<file path="config.mk">
export PLATFORM = ihp-sg13g2
export DESIGN_NAME = ps2_key_rx
export DESIGN_NICKNAME = d
export VERILOG_FILES = /design/src/rtl/ps2_key_rx.sv
export SDC_FILE = /design/constraint.sdc
export NUM_CORES = 1
export LEC_CHECK = 0
export BUFFER_PORTS_ARGS = -buffer_cell sg13g2_buf_1
export CORE_ASPECT_RATIO = 0.6
export CORE_UTILIZATION = 35
export DETAILED_ROUTE_END_ITERATION = 16
export PLACE_DENSITY_LB_ADDON = 0.3
export SYNTH_ARGS = -nofsm -noshare
export SYNTH_HDL_FRONTEND = slang
export SYNTH_SLANG_ARGS = --single-unit
</file>
<file path="constraint.sdc">
create_clock -name clk -period 2.7 [get_ports clk]
set_input_delay 0.135 -clock clk [delete_from_list [all_inputs] [get_ports clk]]
set_output_delay 0.135 -clock clk [all_outputs]
set_load 0.005 [all_outputs]
</file>
<file path="src/rtl/ps2_key_rx.sv">
// PS/2 keyboard receiver: synchronises and de-glitches the raw PS/2 lines, deserialises
// 11-bit frames, folds E0/F0 prefixes into flags and publishes a toggling 11-bit key event.
// Receive-only: the PS/2 lines are never driven.
module ps2_key_rx #(
   parameter int unsigned FILTER_LEN = 8,
   parameter int unsigned TIMEOUT    = 100000
) (
   input  logic        clk,
   input  logic        reset_n,
   input  logic        ps2_clk,
   input  logic        ps2_data,
   output logic [10:0] ps2_key,
   output logic        key_strobe,
   output logic        frame_err
);

   localparam int unsigned TW = $clog2(TIMEOUT + 1);

   typedef enum logic [1:0] {
      StIdle,
      StData,
      StParity,
      StStop
   } state_e;

   state_e        state_q;

   logic          clk_meta_q;
   logic          clk_sync_q;
   logic          data_meta_q;
   logic          data_sync_q;

   logic          filt_q;
   logic          filt_prev_q;
   logic [7:0]    fcnt_q;

   logic [TW-1:0] idle_cnt_q;
   logic          busy;
   logic          fall;
   logic          tmo;

   logic [7:0]    sr_q;
   logic          par_q;
   logic [2:0]    bitcnt_q;
   logic          ext_q;
   logic          brk_q;

   logic          frame_ok;

   // Two-flop synchronisers; lines idle high so they reset to 1.
   always_ff @(posedge clk or negedge reset_n) begin
      if (!reset_n) begin
         clk_meta_q  <= 1'b1;
         clk_sync_q  <= 1'b1;
         data_meta_q <= 1'b1;
         data_sync_q <= 1'b1;
      end else begin
         clk_meta_q  <= ps2_clk;
         clk_sync_q  <= clk_meta_q;
         data_meta_q <= ps2_data;
         data_sync_q <= data_meta_q;
      end
   end

   // Clock filter: level follows the synchronised clock only after FILTER_LEN
   // consecutive differing samples.
   always_ff @(posedge clk or negedge reset_n) begin
      if (!reset_n) begin
         filt_q      <= 1'b1;
         filt_prev_q <= 1'b1;
         fcnt_q      <= 8'd0;
      end else begin
         filt_prev_q <= filt_q;
         if (clk_sync_q == filt_q) begin
            fcnt_q <= 8'd0;
         end else if (fcnt_q == 8'(FILTER_LEN - 1)) begin
            filt_q <= clk_sync_q;
            fcnt_q <= 8'd0;
         end else begin
            fcnt_q <= fcnt_q + 8'd1;
         end
      end
   end

   // Edge and timeout qualifiers; a falling edge always beats a timeout.
   always_comb begin
      fall     = filt_prev_q & ~filt_q;
      busy     = (state_q != StIdle);
      tmo      = busy && !fall && (idle_cnt_q == TW'(TIMEOUT - 1));
      frame_ok = data_sync_q && (^{sr_q, par_q});
   end

   // Mid-frame idle counter, cleared by every falling edge and while idle.
   always_ff @(posedge clk or negedge reset_n) begin
      if (!reset_n) begin
         idle_cnt_q <= '0;
      end else if (!busy || fall) begin
         idle_cnt_q <= '0;
      end else if (idle_cnt_q != TW'(TIMEOUT - 1)) begin
         idle_cnt_q <= idle_cnt_q + TW'(1);
      end
   end

   // Frame FSM with registered outputs and prefix folding.
   always_ff @(posedge clk or negedge reset_n) begin
      if (!reset_n) begin
         state_q    <= StIdle;
         sr_q       <= 8'd0;
         par_q      <= 1'b0;
         bitcnt_q   <= 3'd0;
         ext_q      <= 1'b0;
         brk_q      <= 1'b0;
         ps2_key    <= 11'h000;
         key_strobe <= 1'b0;
         frame_err  <= 1'b0;
      end else begin
         key_strobe <= 1'b0;
         frame_err  <= 1'b0;
         if (tmo) begin
            frame_err <= 1'b1;
            ext_q     <= 1'b0;
            brk_q     <= 1'b0;
            state_q   <= StIdle;
         end else if (fall) begin
            unique case (state_q)
               StIdle: begin
                  if (!data_sync_q) begin
                     bitcnt_q <= 3'd0;
                     state_q  <= StData;
                  end else begin
                     frame_err <= 1'b1;
                  end
               end
               StData: begin
                  sr_q     <= {data_sync_q, sr_q[7:1]};
                  bitcnt_q <= bitcnt_q + 3'd1;
                  if (bitcnt_q == 3'd7) begin
                     state_q <= StParity;
                  end
               end
               StParity: begin
                  par_q   <= data_sync_q;
                  state_q <= StStop;
               end
               StStop: begin
                  state_q <= StIdle;
                  if (!frame_ok) begin
                     frame_err <= 1'b1;
                     ext_q     <= 1'b0;
                     brk_q     <= 1'b0;
                  end else if (sr_q == 8'hE0) begin
                     ext_q <= 1'b1;
                  end else if (sr_q == 8'hF0) begin
                     brk_q <= 1'b1;
                  end else begin
                     ps2_key    <= {~ps2_key[10], ~brk_q, ext_q, sr_q};
                     key_strobe <= 1'b1;
                     ext_q      <= 1'b0;
                     brk_q      <= 1'b0;
                  end
               end
            endcase
         end
      end
   end

endmodule

</file>
<file path="ihp-sg13g2_excerpts/config.mk">
# From ihp-sg13g2/config.mk (excerpt)
# The design's config.mk overrides what is set with ?=.
export DONT_USE_CELLS += \
sg13g2_lgcp_1 \
sg13g2_sighold \
sg13g2_slgcp_1 \
sg13g2_dfrbp_2
export IO_PLACER_V ?= Metal2
export IO_PLACER_H ?= Metal3
export MIN_ROUTING_LAYER    ?= Metal2
export MAX_ROUTING_LAYER    ?= Metal5
</file>
<file path="ihp-sg13g2_excerpts/tech.lef">
# From ihp-sg13g2/lef/sg13g2_tech.lef (excerpt)
LAYER Metal2
  TYPE ROUTING ;
  DIRECTION VERTICAL ;
  PITCH 0.48 ;
  WIDTH 0.20 ;
END Metal2
LAYER Metal3
  TYPE ROUTING ;
  DIRECTION HORIZONTAL ;
  PITCH 0.42 ;
  WIDTH 0.20 ;
END Metal3
LAYER Metal4
  TYPE ROUTING ;
  DIRECTION VERTICAL ;
  PITCH 0.48 ;
  WIDTH 0.20 ;
END Metal4
LAYER Metal5
  TYPE ROUTING ;
  DIRECTION HORIZONTAL ;
  PITCH 0.42 ;
  WIDTH 0.20 ;
END Metal5
# From ihp-sg13g2/lef/sg13g2_stdcell.lef (excerpt)
SITE CoreSite
  CLASS CORE ;
  SIZE 0.48 BY 3.78 ;
END CoreSite
</file>
<file path="ihp-sg13g2_excerpts/setRC.tcl">
# From ihp-sg13g2/setRC.tcl (excerpt)
# kohm/um and pF/um, for estimates until the routed wires are extracted.
set_layer_rc -layer Metal2 -resistance 2.53519E-03 -capacitance 1.69121E-04
set_layer_rc -layer Metal3 -resistance 1.54329E-03 -capacitance 1.82832E-04
set_layer_rc -layer Metal4 -resistance 6.31424E-04 -capacitance 1.66454E-04
set_layer_rc -layer Metal5 -resistance 6.84051E-04 -capacitance 8.57431E-05
set_wire_rc -signal -resistance 2.07259E-03 -capacitance 1.73072E-04
set_wire_rc -clock -resistance 2.48603E-03 -capacitance 1.44812E-04
</file>
<file path="ihp-sg13g2_excerpts/cells.lib">
/* Parts of the Liberty data used for synthesis and timing (excerpt, values as in the source). It
   holds, for a selection of cell families, the type with the most total area after synthesis of run
   1. It also covers part of the worst setup path after layout of run 1. Some of that path's arcs
   have their delay table, in full. Of an arc's conditions, only those that set its delay on the
   path are kept. The other tables are samples, cut to their first index points. Other cells,
   attributes and tables are omitted. */
/* ihp-sg13g2/lib/sg13g2_stdcell_typ_1p20V_25C.lib */
library (sg13g2_stdcell_typ_1p20V_25C) {
  delay_model : table_lookup;
  capacitive_load_unit (1,pf);
  leakage_power_unit : "1pW";
  time_unit : "1ns";
  voltage_unit : "1V";
  input_threshold_pct_fall : 50;
  input_threshold_pct_rise : 50;
  nom_temperature : 25;
  nom_voltage : 1.2;
  output_threshold_pct_fall : 50;
  output_threshold_pct_rise : 50;
  slew_lower_threshold_pct_fall : 20;
  slew_lower_threshold_pct_rise : 20;
  slew_upper_threshold_pct_fall : 80;
  slew_upper_threshold_pct_rise : 80;
  operating_conditions (sg13g2_stdcell_typ_1p20V_25C) {
    process : 1;
    temperature : 25;
    voltage : 1.2;
  }
  power_lut_template (POWER_7x7ds1) {
    variable_1 : input_transition_time;
    variable_2 : total_output_net_capacitance;
  }
  lu_table_template (TIMING_DELAY_7x7ds1) {
    variable_1 : input_net_transition;
    variable_2 : total_output_net_capacitance;
  }
  power_lut_template (passive_POWER_7x1ds1) {
    variable_1 : input_transition_time;
  }
  cell (sg13g2_dfrbpq_1) {
    area : 48.9888;
    cell_leakage_power : 510.516;
    pin (Q) {
      direction : "output";
      function : "IQ";
      max_capacitance : 0.3;
      timing () {
        related_pin : "CLK";
        timing_sense : non_unate;
        timing_type : rising_edge;
        cell_rise (TIMING_DELAY_7x7ds1) {
          index_1 ("0.0186, 0.0966, 0.174, 0.3294, 0.6408, 1.263, 2.5074");
          index_2 ("0.001, 0.0234, 0.039, 0.0648, 0.108, 0.18, 0.3");
          values ( \
            "0.156312, 0.221556, 0.264872, 0.336742, 0.456284, 0.655461, 0.98727", \
            "0.193883, 0.259702, 0.303134, 0.374646, 0.494267, 0.693571, 1.02603", \
            "0.219552, 0.28525, 0.328671, 0.400172, 0.519756, 0.718981, 1.05283", \
            "0.258003, 0.323679, 0.367198, 0.438686, 0.558207, 0.75734, 1.0894", \
            "0.313349, 0.378983, 0.422406, 0.494019, 0.613563, 0.812697, 1.14462", \
            "0.389671, 0.455303, 0.498808, 0.570266, 0.689911, 0.889149, 1.22102", \
            "0.492522, 0.55849, 0.601935, 0.673454, 0.793027, 0.992345, 1.32417" \
          );
        }
      }
    }
    pin (CLK) {
      direction : "input";
      capacitance : 0.00276968;
      internal_power () {
        rise_power (passive_POWER_7x1ds1) {
          index_1 ("0.0186, 0.0966, 0.174");
          values ( \
            "0.0110468, 0.0106605, 0.0106869" \
          );
        }
      }
    }
    pin (D) {
      direction : "input";
      capacitance : 0.00141962;
    }
    pin (RESET_B) {
      direction : "input";
      capacitance : 0.00508666;
    }
    ff (IQ,IQN) {
      clear : "RESET_B'";
      clocked_on : "CLK";
      next_state : "D";
    }
  }
  cell (sg13g2_mux2_1) {
    area : 18.144;
    cell_leakage_power : 246.339;
    pin (X) {
      direction : "output";
      function : "(!S*A0)+(S*A1)";
      max_capacitance : 0.3;
      timing () {
        related_pin : "S";
        timing_sense : negative_unate;
        timing_type : combinational;
        when : "(A0 * !A1)";
        cell_fall (TIMING_DELAY_7x7ds1) {
          index_1 ("0.0186, 0.0966, 0.174, 0.3294, 0.6408, 1.263, 2.5074");
          index_2 ("0.001, 0.0234, 0.039, 0.0648, 0.108, 0.18, 0.3");
          values ( \
            "0.138607, 0.204684, 0.240811, 0.299048, 0.395457, 0.555442, 0.821987", \
            "0.171992, 0.237997, 0.274246, 0.332492, 0.428918, 0.58914, 0.855724", \
            "0.193266, 0.259153, 0.295551, 0.353757, 0.450214, 0.610351, 0.876965", \
            "0.223782, 0.289763, 0.326061, 0.384371, 0.480781, 0.640974, 0.90745", \
            "0.268417, 0.334422, 0.370815, 0.429111, 0.525507, 0.685743, 0.952196", \
            "0.330238, 0.396961, 0.433315, 0.491585, 0.588106, 0.748273, 1.01484", \
            "0.412935, 0.481315, 0.517845, 0.576458, 0.672935, 0.833431, 1.0999" \
          );
        }
      }
      internal_power () {
        related_pin : "S";
        rise_power (POWER_7x7ds1) {
          index_1 ("0.0186, 0.0966, 0.174");
          index_2 ("0.001, 0.0234");
          values ( \
            "0.00907677, 0.00945737", \
            "0.00898543, 0.00934673", \
            "0.00895423, 0.00924473" \
          );
        }
      }
    }
    pin (A0) {
      direction : "input";
      capacitance : 0.00278055;
    }
    pin (A1) {
      direction : "input";
      capacitance : 0.00288461;
    }
    pin (S) {
      direction : "input";
      capacitance : 0.00505031;
    }
  }
  cell (sg13g2_xnor2_1) {
    area : 14.5152;
    cell_leakage_power : 194.767;
    pin (Y) {
      direction : "output";
      function : "!(A^B)";
      max_capacitance : 0.3;
      timing () {
        related_pin : "A";
        timing_sense : positive_unate;
        timing_type : combinational;
        when : "B";
        cell_rise (TIMING_DELAY_7x7ds1) {
          index_1 ("0.0186, 0.0966, 0.174, 0.3294, 0.6408, 1.263, 2.5074");
          index_2 ("0.001, 0.0234, 0.039, 0.0648, 0.108, 0.18, 0.3");
          values ( \
            "0.0729248, 0.140903, 0.184162, 0.255574, 0.375121, 0.574498, 0.906366", \
            "0.10391, 0.172873, 0.216345, 0.287862, 0.407449, 0.606753, 0.939012", \
            "0.125105, 0.195179, 0.238819, 0.31038, 0.43007, 0.62939, 0.961544", \
            "0.155739, 0.228027, 0.271689, 0.343391, 0.463161, 0.66248, 0.994477", \
            "0.198068, 0.277419, 0.320882, 0.392566, 0.512153, 0.711541, 1.04369", \
            "0.25358, 0.345386, 0.390384, 0.462101, 0.581458, 0.78095, 1.11214", \
            "0.325783, 0.438232, 0.486742, 0.560578, 0.68154, 0.882217, 1.21422" \
          );
        }
      }
      timing () {
        related_pin : "A";
        timing_sense : non_unate;
        timing_type : combinational;
        cell_rise (TIMING_DELAY_7x7ds1) {
          index_1 ("0.0186, 0.0966, 0.174, 0.3294, 0.6408, 1.263, 2.5074");
          index_2 ("0.001, 0.0234, 0.039, 0.0648, 0.108, 0.18, 0.3");
          values ( \
            "0.0543961, 0.186415, 0.276347, 0.425112, 0.673708, 1.0878, 1.77715", \
            "0.0819378, 0.218583, 0.308879, 0.457737, 0.706543, 1.12047, 1.81123", \
            "0.0990472, 0.246367, 0.337443, 0.486359, 0.735361, 1.15033, 1.8393", \
            "0.12188, 0.295512, 0.392438, 0.544284, 0.793939, 1.20834, 1.89846", \
            "0.150674, 0.374493, 0.486539, 0.652652, 0.911142, 1.32857, 2.01918", \
            "0.186094, 0.487448, 0.627663, 0.825129, 1.11529, 1.55645, 2.25615", \
            "0.232454, 0.638056, 0.827124, 1.08221, 1.43543, 1.94333, 2.70026" \
          );
        }
      }
    }
    pin (A) {
      direction : "input";
      capacitance : 0.00562179;
    }
    pin (B) {
      direction : "input";
      capacitance : 0.00508831;
    }
  }
}
</file>
* Yosys cells after proc, flatten, opt, wreduce, memory -nomap -nowiden
Index checks and enable logic that the tools add are counted.
** Cells by class
- Eq/ne operators :: 15
- Add/subtract/negate cells :: 3
- Reductions and logical operators :: 21
- Muxes and demuxes :: 34
- Bitwise operators :: 8
** Operator list (count)
- $mux 17 :: 2
- $mux 1 :: 22
- $add 17x1->17 const B :: 1
- $eq 17x17->1 const B :: 1
- $ne 17x17->1 const B :: 1
- $eq 8x8->1 const B :: 2
- $mux 8 :: 2
- $reduce_and 3->1 :: 5
- $reduce_bool 2->1 :: 5
- $ne 3x3->1 const B :: 3
- $reduce_xor 9->1 :: 1
- $add 8x1->8 const B :: 1
- $eq 8x3->1 const B :: 1
- $mux 2 :: 4
- $pmux 2 s4 :: 1
- $not 1->1 :: 7
- $pmux 3 s2 :: 1
- $reduce_and 6->1 :: 1
- $eq 2x2->1 const B :: 2
- $ne 4x4->1 const B :: 1
- $reduce_and 4->1 :: 1
- $add 3x1->3 const B :: 1
- $eq 3x3->1 const B :: 1
- $logic_and 1x1->1 :: 3
- 10 further kinds :: 11
** Storage, ports and cells
- Output and inout bits :: 13
- Input port bits :: 4
- Word-level logic and storage cells :: 98
- Register bits after elaboration :: 60

* Logic depth before layout (Yosys ltp)
Gate-level depths: netlist of run 1.
- Depth after elaboration :: 7
- Depth in mapped cells :: 7

* Worst setup path before layout of run 1
OpenSTA, ideal clock, no wires.
- Path kind :: flip-flop to flip-flop
- Start point :: reg sr_q[6]
- End point :: reg ps2_key[4]
- Library setup time :: 122 ps
- Cell stages (with the launch flop) :: 8
- Path buffers :: 1
- Path slack :: 1485 ps
- Data arrival time :: 1093 ps
- Data required time :: 2578 ps
- Cells stage by stage :: dfrbpq_1 > xnor2_1 > xnor2_1 > xnor2_1 > xnor2_1 > and3_2 > buf_8 > mux2_1
** On the way
- Cells in the longest elaborated chain, start to end :: 3
** RTL lines
- from (decl) :: RTL line 42 : logic [7:0] sr_q;
- from (signal assigned) :: RTL line 135 : sr_q <= {data_sync_q, sr_q[7:1]};
- $eq 8x8->1, or another cell as far along :: RTL line 153 : end else if (sr_q == 8'hF0) begin
- $not 1->1 (no line) or $logic_and 1x1->1 (tied branches)
- $reduce_and 6->1 (no line) (*)
- to (signal assigned) :: RTL line 156 : ps2_key <= {~ps2_key[10], ~brk_q, ext_q, sr_q};
- to (decl) :: RTL line 12 : output logic [10:0] ps2_key,
Mark *: on every way between the ends. The rest lies on a longest branch, timed or not.
A chain may end at the register's enable or synchronous reset.

* Final worst setup path of run 1
- Start point :: reg sr_q[6]
- End point :: reg ps2_key[9]
Same word-level chain as after synthesis.

* The excerpt's cells in the synthesized netlist of run 1
** Instances and area
- dfrbpq_1 :: count 60, area 2939.3 um^2
- mux2_1 :: count 16, area 290.3 um^2
- xnor2_1 :: count 18, area 261.3 um^2
- other types (24) :: count 142, area 1333.5 um^2
- all cells :: count 236, area 4824.4 um^2

* Slew, load and delay along the final worst setup path of run 1
Extracted parasitics: loads include the wires, and delays are computed at the effective capacitance, not at the whole load.
** Start of the path
- Path kind :: flip-flop to flip-flop
- Clock arrival at the launching flip-flop :: 0.2931 ns
** Arcs
- dfrbpq_1 :: arc CLK->Q, edges rise->rise, input wire delay 0.0000 ns, input slew 0.0261 ns, fanout 5, load 0.0252 pF, arc delay 0.2302 ns, output arrival 0.5234 ns
- xnor2_1 :: arc A->Y, edges rise->rise, input wire delay 0.0002 ns, input slew 0.1084 ns, fanout 1, load 0.0075 pF, arc delay 0.1272 ns, output arrival 0.6508 ns
- xnor2_1 :: arc A->Y, edges rise->rise, input wire delay 0.0001 ns, input slew 0.0947 ns, fanout 1, load 0.0059 pF, arc delay 0.1181 ns, output arrival 0.7690 ns
- xnor2_1 :: arc B->Y, edges rise->rise, input wire delay 0.0001 ns, input slew 0.0850 ns, fanout 1, load 0.0067 pF, arc delay 0.1129 ns, output arrival 0.8819 ns
- xnor2_1 :: arc A->Y, edges rise->rise, input wire delay 0.0001 ns, input slew 0.0912 ns, fanout 3, load 0.0117 pF, arc delay 0.1450 ns, output arrival 1.0270 ns
- and3_2 :: arc C->X, edges rise->rise, input wire delay 0.0000 ns, input slew 0.1275 ns, fanout 5, load 0.0352 pF, arc delay 0.2307 ns, output arrival 1.2578 ns
- buf_1 :: arc A->X, edges rise->rise, input wire delay 0.0003 ns, input slew 0.0967 ns, fanout 8, load 0.0507 pF, arc delay 0.2245 ns, output arrival 1.4826 ns
- mux2_1 :: arc S->X, edges rise->fall, input wire delay 0.0016 ns, input slew 0.2110 ns, fanout 1, load 0.0024 pF, arc delay 0.2047 ns, output arrival 1.6889 ns
** End of the path
- Data arrival time :: 1.6889 ns
- Data required time :: 2.8735 ns
- Path slack :: 1.1846 ns

==> results of run 1 <==
-- state kept, by name, indices dropped and copies added (netlist names) --
name,count
idle_cnt_q,17
ps2_key,11
fcnt_q,8
sr_q,8
bitcnt_q,3
state_q,2
brk_q,1
clk_meta_q,1
clk_sync_q,1
data_meta_q,1
data_sync_q,1
ext_q,1
filt_prev_q,1
filt_q,1
frame_err,1
key_strobe,1
par_q,1
-- cell usage in the layout, fill, tap and decap left out, drive strengths merged, types with 5 or more instances in the layout --
| master | netlist | routed |
|---|---|---|
| nor2 | 34 | 34 |
| nand3 | 8 | 8 |
| xor2 | 11 | 11 |
| inv | 10 | 14 |
| mux2 | 20 | 20 |
| a21oi | 8 | 8 |
| dfrbpq | 60 | 60 |
| nand2 | 18 | 18 |
| o21ai | 5 | 5 |
| xnor2 | 18 | 18 |
| buf | 5 | 47 |
| nor3 | 9 | 9 |
| nand4 | 6 | 6 |
-- worst max-delay path: cells and delay by family, from the launching register on --
kind / cells / cell delay, ns
buffers and inverters: 1 / 0.22
flip-flops: 1 / 0.23
AND/OR/NAND/NOR: 1 / 0.23
XOR/XNOR: 4 / 0.50
multiplexers: 1 / 0.20
-- Yosys cell counts, drive strengths merged, types with 5 or more instances --
library cell | n | area [sq um]
a21oi | 8 | 72.58
buf | 5 | 52.62
dfrbpq | 60 | 2939
inv | 10 | 54.43
mux2 | 20 | 370.1
nand2 | 18 | 130.6
nand3 | 8 | 72.58
nand4 | 6 | 65.32
nor2 | 34 | 246.8
nor3 | 9 | 81.65
o21ai | 5 | 45.36
xnor2 | 18 | 261.3
xor2 | 11 | 159.7
-- through the flow --
stage | power [uW] | utilization | hold WS [ns] | setup WS, ns
global route | 2937 | 0.4407 | 0.1538 | 1.064
global placement | 1620 | 0.3796 | 0.1842 | 1.236
CTS | 2856 | 0.4407 | 0.1427 | 1.184
floorplan | 1558 | - | 0.1836 | 1.485
finish | 2832 | 0.4407 | 0.1451 | 1.185
detailed placement | 1626 | 0.3796 | 0.1842 | 1.183
-- area by class of cell --
cell class                 count  area share
clock buffer                  17      0.1293
inverter                      10    0.009396
timing repair buffer          32     0.04322
multi-input combinational    161      0.3069
sequential                    60      0.5074
clock inverter                 4    0.003758
-- worst paths after layout --
check	end	cells after the start	startpoint
hold / removal	sr_q[3]$_DFFE_PN0P_	1	reset_n
setup reg to reg	ps2_key[9]$_DFFE_PN0P_	7	sr_q[6]$_DFFE_PN0P_
setup / recovery	ps2_key[9]$_DFFE_PN0P_	7	sr_q[6]$_DFFE_PN0P_
max in group asynchronous	fcnt_q[1]$_DFF_PN0_	4	reset_n
min in group clk	data_sync_q$_DFF_PN1_	0	data_meta_q$_DFF_PN1_
hold reg to reg	data_sync_q$_DFF_PN1_	0	data_meta_q$_DFF_PN1_
-- metal layers --
metal,wire length (um),part of all wire,track usage
Metal2,2898,0.43,0.08092
Metal3,3770,0.56,0.08963
Metal4,18,0.0027,0
Metal5,0,0,0
-- logic make-up (layout without fill, tap and decap cells) --
kind of cell           Yosys count  after routing  share of synthesized area
AO/OA/AOI/OAI                   18             18                    0.03759
AND/OR/NAND/NOR                 94             94                     0.1670
XOR/XNOR                        29             29                    0.08725
buffers and inverters           15             63                    0.02219
flip-flops                      60             60                     0.6093
multiplexers                    20             20                    0.07672
-- where the power goes --
group          internal [uW]  switching, uW
clock network            889            327
registers               1330           56.2
logic                   99.6            132
==> results.cfg, run 1 <==
[outcome]
status = finished, violations left
failed_checks = fanout limit

[floorplanning]
core-area_sq_mm = 0.01315
die_w_um = 186.6
n_tap_cell = 0
start_util = 0.3670
boundaryPins = 17
die_area_sq_mm = 0.02350
die_h_um = 125.9
num_rows = 23

[routing]
drt_iter0_drc = 57
vias = 1758
route.detailed.drc = 0
via_per_inst = 6.190
detailedRoute.firstPassIterationCount = 4
wl_per_cell_um = 23.54
routed_wl_um = 6686
ant_nets = 0

[clock_tree]
cts-root-buf = buf_8
holdBufCountCts = 2
htreeDepth = 4
cts_buffers = 17
cts_setup_buffers = 0
clk_pin_slew_ns = 0.03
ctsLongestPathBuffers = 2
cts_repair_resize_count = 0
clock-sinks = 60
cts_tree = built
insertion_delay_ns = 0.29

[logic_synthesis]
postSynthAreaPerCell_sq_um = 20.44
synthCells = 236
seq_area_frac_synth = 0.6093
synth_nets = 240
yosys_most_used_dff = dfrbpq_1
ys_ff_latch = 60
yosys_warnings = 1
yosysUniqueCellTypes = 27
syn_area_sq_mm = 0.004824

[timing]
fmax_mhz = 659.9
fin_crit_ns = 1.515
max_slew_margin = 0.8405
post-route-period-util = 0.5613
fin_worst_skew_ns = 0.008457
setup_viol = 0
worstMarginPinSlew_ns = 0.3999
setup_tns_ns = 0
hold_viol = 0
drv_fanout = 1
rsz0062_at_grt = false
slew_violations = 0

[final_layout]
n_fill_cell = 751
layout.cells.non_filler = 284
drive_gt1_frac = 0.08099
diodes = 0
seq_area_sq_mm = 0.002939
area_delta_synth_final_pct = 20.08
multi_input_area_sq_mm = 0.001778
final_cell_area_sq_mm = 0.005793
nets = 286

[setup_path]
slowest_delay_ns = 0.23
crit_top_cell = xnor2_1
arrival_ns = 1.69
cp-end-kind = register
r2r_slack_ns = 1.18
crit_slowest_cell = dfrbpq_1
crit_chain = xnor2_1, xnor2_1, xnor2_1, xnor2_1, and3_2, buf_1, mux2_1
worstPathRequired_ns = 2.87
cp_max_fo = 8
cp-start-kind = register
worst-setup-path-type = register to register

[grt]
first_global_vias = 1954
grt_usage = 0.04308
grt_start_max_net_pins = 17
grt_overflow = 0
grt_first_pass_wirelength_um = 11050
antenna_found_initial = 0

[pwr]
power.leakage_uw = 0.5021
cellPowerDensity_mw_per_mm2 = 488.8
ir_drop_mv = 3.513

[hold_path]
hold_path.class = input pin to async pin

[place]
dp.cells = 261
dpl_cell_area_sq_mm = 0.004990
hpwl_um = 4804
finalWeightedCongestion = 0.4625
numPortBuffers = 16

[run]
max_cap_violations = 0
Power figures use the tool's default switching activity.
==> run 2: changes to the inputs <==
- ABC_AREA: unset -> 1
- clock period: 2.7 -> 1.58 ns (I/O delays scaled with it)
==> run 2 against run 1 <==
Effect of this change: the flow still finishes with violations (fanout limit); first-iteration DRC count up 140%; non-clock buffer count up 21; clock power up 70%; flip-flop and latch count unchanged; design area up 3.4%; sequential share of layout area down 1.6 points; register-to-register slack worse by 1.1 ns; critical path type unchanged; largest cell class unchanged; largest power group unchanged; highest routed layer unchanged.
==> results.cfg, run 2 <==
[routing]
via_per_inst = 5.626
wl_per_cell_um = 20.91
routed_wl_um = 7382
drt_iter0_drc = 137
vias = 1986
detailedRoute.firstPassIterationCount = 4
ant_nets = 0
route.detailed.drc = 0

[outcome]
failed_checks = fanout limit
status = finished, violations left

[pwr]
comb_power_share = 0.109
pwr-share-seq = 0.481
ir_drop_mv = 13.58
netSwitchingPower_uw = 973.8
p_int_uw = 4083
clkPwrFrac = 0.410
cellPowerDensity_mw_per_mm2 = 844.7
swShare = 0.1925
power.leakage_uw = 0.4829

[floorplanning]
die_h_um = 125.9
start_util = 0.3666
n_tap_cell = 0
die_w_um = 186.5
num_rows = 23
die_area_sq_mm = 0.02348
core-area_sq_mm = 0.01315
boundaryPins = 17

[timing]
fin_hold_ws_ns = 0.1387
fin_crit_ns = 1.517
post-route-period-util = 0.9604
slew_violations = 0
fmax_mhz = 659.0
max_slew_margin = 0.8799
setup_viol = 0
worstMarginPinSlew_ns = 0.3011
hold_viol = 0
drv_fanout = 1
fin_worst_skew_ns = 0.004279

[final_layout]
diodes = 0
regMostFlops = idle_cnt_q
reg_top3 = idle_cnt_q (17), ps2_key (11)
area_delta_synth_final_pct = 24.25
final_cell_area_sq_mm = 0.005988
layout_common_cells = dfrbpq_1, buf_1, inv_1
drive_gt1_frac = 0.08215
mostFrequentLayoutCell = dfrbpq_1
n_fill_cell = 777
largest_register_ffs = 17
nets = 355

[place]
hpwl_um = 5344
finalWeightedCongestion = 0.4493
numPortBuffers = 16
dpl_cell_area_sq_mm = 0.005091

[grt]
grt_usage = 0.04552
antenna_found_initial = 0
grt_start_max_net_pins = 17
first_global_vias = 2010
grt_overflow = 0
grt_first_pass_wirelength_um = 11770

[logic_synthesis]
synth_common_cells = dfrbpq_1, nand2_1, inv_1, nor2_1, o21ai_1
yosysUniqueCellTypes = 21
ys_ff_latch = 60
synth_nets = 287
seq_area_frac_synth = 0.6099
yosys.area.top_type_share = 0.6099
synthCells = 283
yosys_most_used_dff = dfrbpq_1
postSynthAreaPerCell_sq_um = 17.03
yosysTopAreaCell = dfrbpq_1
yosys_warnings = 1
synth_most_common_cell = dfrbpq_1
syn_area_sq_mm = 0.004819
synth_area_leaders = dfrbpq_1, nand2_1, o21ai_1, nor2_1, inv_1

[setup_path]
crit_chain = nand2_2, nor3_2, nand4_1, buf_4, nor3_2, nand3_1, nor3_2, nand3_1, buf_1, nand2_1, nor2_1
cp-end-kind = register
slowest_delay_ns = 0.20
arrival_ns = 1.69
worst-setup-path-type = register to register
worstPathRequired_ns = 1.75
reg2reg_from = idle_cnt_q[0]$_DFFE_PN0P_
cp-startpoint = idle_cnt_q[0]$_DFFE_PN0P_
crit_top_cell = nor3_2
cp-start-kind = register
crit_slowest_cell = dfrbpq_2
cp_max_fo = 5

[hold_path]
hold_path.class = input pin to async pin

[clock_tree]
cts_tree = built
htreeDepth = 4
ctsLongestPathBuffers = 2
clk_pin_slew_ns = 0.03
cts-root-buf = buf_8
insertion_delay_ns = 0.29
clock-sinks = 60
cts_buffers = 17

[run]
max_cap_violations = 0
==> run 2: changes by cell type after synthesis, sizes merged, moves of 4 or more <==
cell and delta:
xnor2 -8, mux2 -17, inv +31, xor2 -10
nand2 +25, o21ai +22, and3 -4, nor3 +18
==> run 2: final timing paths <==
check                                              to  slack [ns]  cells after the start
setup / recovery           idle_cnt_q[15]$_DFFE_PN0P_        0.06                     11
max in group asynchronous  idle_cnt_q[14]$_DFFE_PN0P_        0.97                      3
min in group clk                data_sync_q$_DFF_PN1_        0.19                      0
setup reg to reg           idle_cnt_q[15]$_DFFE_PN0P_        0.06                     11
hold / removal                      brk_q$_DFFE_PN0P_        0.14                      1
hold reg to reg                 data_sync_q$_DFF_PN1_        0.19                      0
==> run 2: final cells by class <==
type | instances | area [sq um] | share of cell area
Clock buffer | 17 | 749.3 | 0.1252
Clock inverter | 4 | 21.77 | 0.003636
Inverter | 41 | 235.9 | 0.03939
Multi-Input combinational cell | 178 | 1622 | 0.2709
Sequential cell | 60 | 2943 | 0.4915
Timing Repair Buffer | 53 | 415.5 | 0.06939
==> run 2: cell families (layout without fill, tap and decap cells) <==
family	Yosys count	in the layout	share of synthesized area
XOR/XNOR	11	11	0.03313
AND/OR/NAND/NOR	124	124	0.2139
buffers and inverters	45	115	0.05497
AO/OA/AOI/OAI	40	40	0.07681
flip-flops	60	60	0.6099
multiplexers	3	3	0.01130
==> run 2: power groups by stage <==
| stage | Combinational [uW] | Sequential [uW] | Clock [uW] |
|---|---|---|---|
| after global routing | 622 | 2450 | 2170 |
| after floorplan | 374 | 2430 | 0 |
| after global placement | 544 | 2440 | 0 |
| after CTS | 552 | 2430 | 2100 |
| final | 551 | 2430 | 2070 |
| after detailed placement | 540 | 2450 | 0 |
==> run 2: worst max-delay path, delay by kind of cell (launching register included) <==
family	cells	cell delay [ns]
buffers and inverters	2	0.20
flip-flops	1	0.20
AND/OR/NAND/NOR	9	1.01
==> run 2: what timing repair did <==
item / CTS / global route
setup buffers: 0 / 10
resized for setup: 0 / 4
endpoints found under the hold margin: 2 / 0
hold buffers: 2 / 0
endpoints found under the setup margin: 0 / 12
==> run 2: stage by stage <==
step	std cells	worst slack (ns)	utilization	power, uW	TNS, ns
floorplan	283	0.2796	-	2804	0
global placement	320	0.1141	0.3873	2988	0
detailed placement	320	0.06053	0.3873	2991	0
CTS	343	0.05954	0.4484	5086	0
global route	353	-0.07565	0.4555	5239	-0.2353
finish	353	0.06252	0.4555	5057	0
==> run 2: per-layer routing <==
metal	vias to the layer above	wire length (um)	global-route usage
Metal5	-	0	0
Metal4	0	52	0
Metal3	9	3939	0.09053
Metal2	873	3390	0.09084
Metal1	1104	-	-
==> run 3: changes to the inputs <==
- BUFFER_PORTS_ARGS: -buffer_cell sg13g2_buf_1 -> -buffer_cell sg13g2_buf_2
==> run 3 against run 2 <==
Effect of this change: the flow still finishes with violations (fanout limit); cell count shrank 0.28%; critical path depth shrank 1; non-clock buffer count shrank 1; fmax grew 0.40%; wire length shrank 0.12%; power is essentially flat; first-iteration DRC count shrank 24%; via count shrank 0.60%; hold slack lost 0.11 ns; critical endpoint is now idle_cnt_q[16]$_DFFE_PN0P_.
==> results.cfg, run 3 (same netlist as run 2, synthesis figures left out) <==
[routing]
via_per_inst = 5.608
wl_per_cell_um = 20.95
routed_wl_um = 7373
detailedRoute.firstPassIterationCount = 4
drt_iter0_drc = 104
vias = 1974
ant_nets = 0
route.detailed.drc = 0

[timing]
fin_crit_ns = 1.511
drv_fanout = 1
max_slew_margin = 0.8672
post-route-period-util = 0.9566
setup_tns_ns = 0
hold_viol = 0
fin_hold_ws_ns = 0.02562
setup_viol = 0
slew_violations = 0
worstMarginPinSlew_ns = 0.3330
fmax_mhz = 661.6
fin_worst_skew_ns = 0.01129

[clock_tree]
cts_tree = built
clk_pin_slew_ns = 0.03
clock-sinks = 60
cts_buffers = 17
insertion_delay_ns = 0.30
htreeDepth = 4
cts-root-buf = buf_8
ctsLongestPathBuffers = 2

[place]
finalWeightedCongestion = 0.4484
hpwl_um = 5269
numPortBuffers = 16

[floorplanning]
num_rows = 23
die_h_um = 125.9
boundaryPins = 17
start_util = 0.3666
die_w_um = 186.5
core-area_sq_mm = 0.01315
n_tap_cell = 0
die_area_sq_mm = 0.02348

[outcome]
status = finished, violations left
failed_checks = fanout limit

[run]
max_cap_violations = 0

[pwr]
ir_drop_mv = 4.677
swShare = 0.1925
p_int_uw = 4081
comb_power_share = 0.108
pwr-share-seq = 0.481
power.leakage_uw = 0.4862
cellPowerDensity_mw_per_mm2 = 842.6
clkPwrFrac = 0.411
netSwitchingPower_uw = 973.0

[setup_path]
worstRegToRegCells = 10
crit_end = idle_cnt_q[16]$_DFFE_PN0P_
cp-startpoint = idle_cnt_q[0]$_DFFE_PN0P_
r2r_slack_ns = 0.07
cp-end-kind = register
worstPathRequired_ns = 1.75
cp_max_fo = 6
arrival_ns = 1.68
cp-start-kind = register
reg2reg_from = idle_cnt_q[0]$_DFFE_PN0P_
worst-setup-path-type = register to register
r2r_end = idle_cnt_q[16]$_DFFE_PN0P_

[final_layout]
n_fill_cell = 766
diodes = 0
mostFrequentLayoutCell = dfrbpq_1
nets = 354
largest_register_ffs = 17
drive_gt1_frac = 0.1193
area_delta_synth_final_pct = 24.47
layout_common_cells = dfrbpq_1, inv_1, nand2_1
regMostFlops = idle_cnt_q
reg_top3 = idle_cnt_q (17), ps2_key (11)

[hold_path]
hold_path.class = input pin to async pin

[grt]
antenna_found_initial = 0
first_global_vias = 2115
grt_usage = 0.04687
grt_overflow = 0
grt_start_max_net_pins = 17
grt_first_pass_wirelength_um = 12000
[run 3: final cells by class]
type | instances | area, sq um | area share
clock inverter | 4 | 21.77 | 0.003630
multi-input combinational | 178 | 1622 | 0.2704
clock buffer | 17 | 749.3 | 0.1249
timing repair buffer | 52 | 428.2 | 0.07139
inverter | 41 | 235.9 | 0.03932
sequential | 60 | 2941 | 0.4903
[run 3: worst min-delay path by stage]
stage | endpoint | startpoint | slack [ns] | cells after the start
6_report | sr_q[3]$_DFFE_PN0P_ | reset_n | 0.03 | 1
5_1_grt | sr_q[3]$_DFFE_PN0P_ | reset_n | 0.01 | 1
4_1_cts | frame_err$_DFF_PN0_ | reset_n | 0.02 | 1
3_5_place_dp | clk_sync_q$_DFF_PN1_ | clk_meta_q$_DFF_PN1_ | 0.18 | 0
3_3_place_gp | clk_sync_q$_DFF_PN1_ | clk_meta_q$_DFF_PN1_ | 0.19 | 0
2_1_floorplan | clk_meta_q$_DFF_PN1_ | ps2_clk | 0.13 | 1
[run 3: critical path, stage by stage, from the launching register on]
cell and delay [ns]:
dfrbpq_2 0.20, nand2_2 0.07, nor3_2 0.17, nand4_1 0.20, nor3_2 0.14, nand3_1 0.12
nor3_2 0.20, nand3_1 0.14, nand2_1 0.06, nand2_1 0.05, nor2b_1 0.06
[run 3: power groups by stage]
stage / Clock, uW / Combinational [uW] / Sequential, uW
global route: 2190 / 627 / 2450
finish: 2080 / 546 / 2430
floorplan: 0 / 374 / 2430
global placement: 0 / 541 / 2440
CTS: 2100 / 550 / 2430
detailed placement: 0 / 539 / 2450
[run 3: timing repair]
action,CTS,global route
endpoints found under the setup margin,0,9
setup buffers,0,10
resized for setup,0,3
endpoints found under the hold margin,2,0
hold buffers,2,0
[run 3: layer usage]
layer	GRT usage	vias up	routed length, um
Metal3	0.09323	12	3922
Metal1	-	1099	-
Metal2	0.09351	863	3400
Metal5	0	-	0
Metal4	0	0	50
[run 3: through the flow]
step | util | cells | worst slack (ns) | power, uW | area (sq um)
final | 0.4563 | 352 | 0.06851 | 5055 | 5998
after detailed placement | 0.3887 | 319 | 0.07644 | 2988 | 5109
after global placement | 0.3887 | 319 | 0.1395 | 2983 | 5109
after CTS | 0.4498 | 342 | 0.05426 | 5083 | 5913
after floorplan | - | 283 | 0.2796 | 2804 | 4819
after global routing | 0.4563 | 352 | -0.04280 | 5266 | 5998
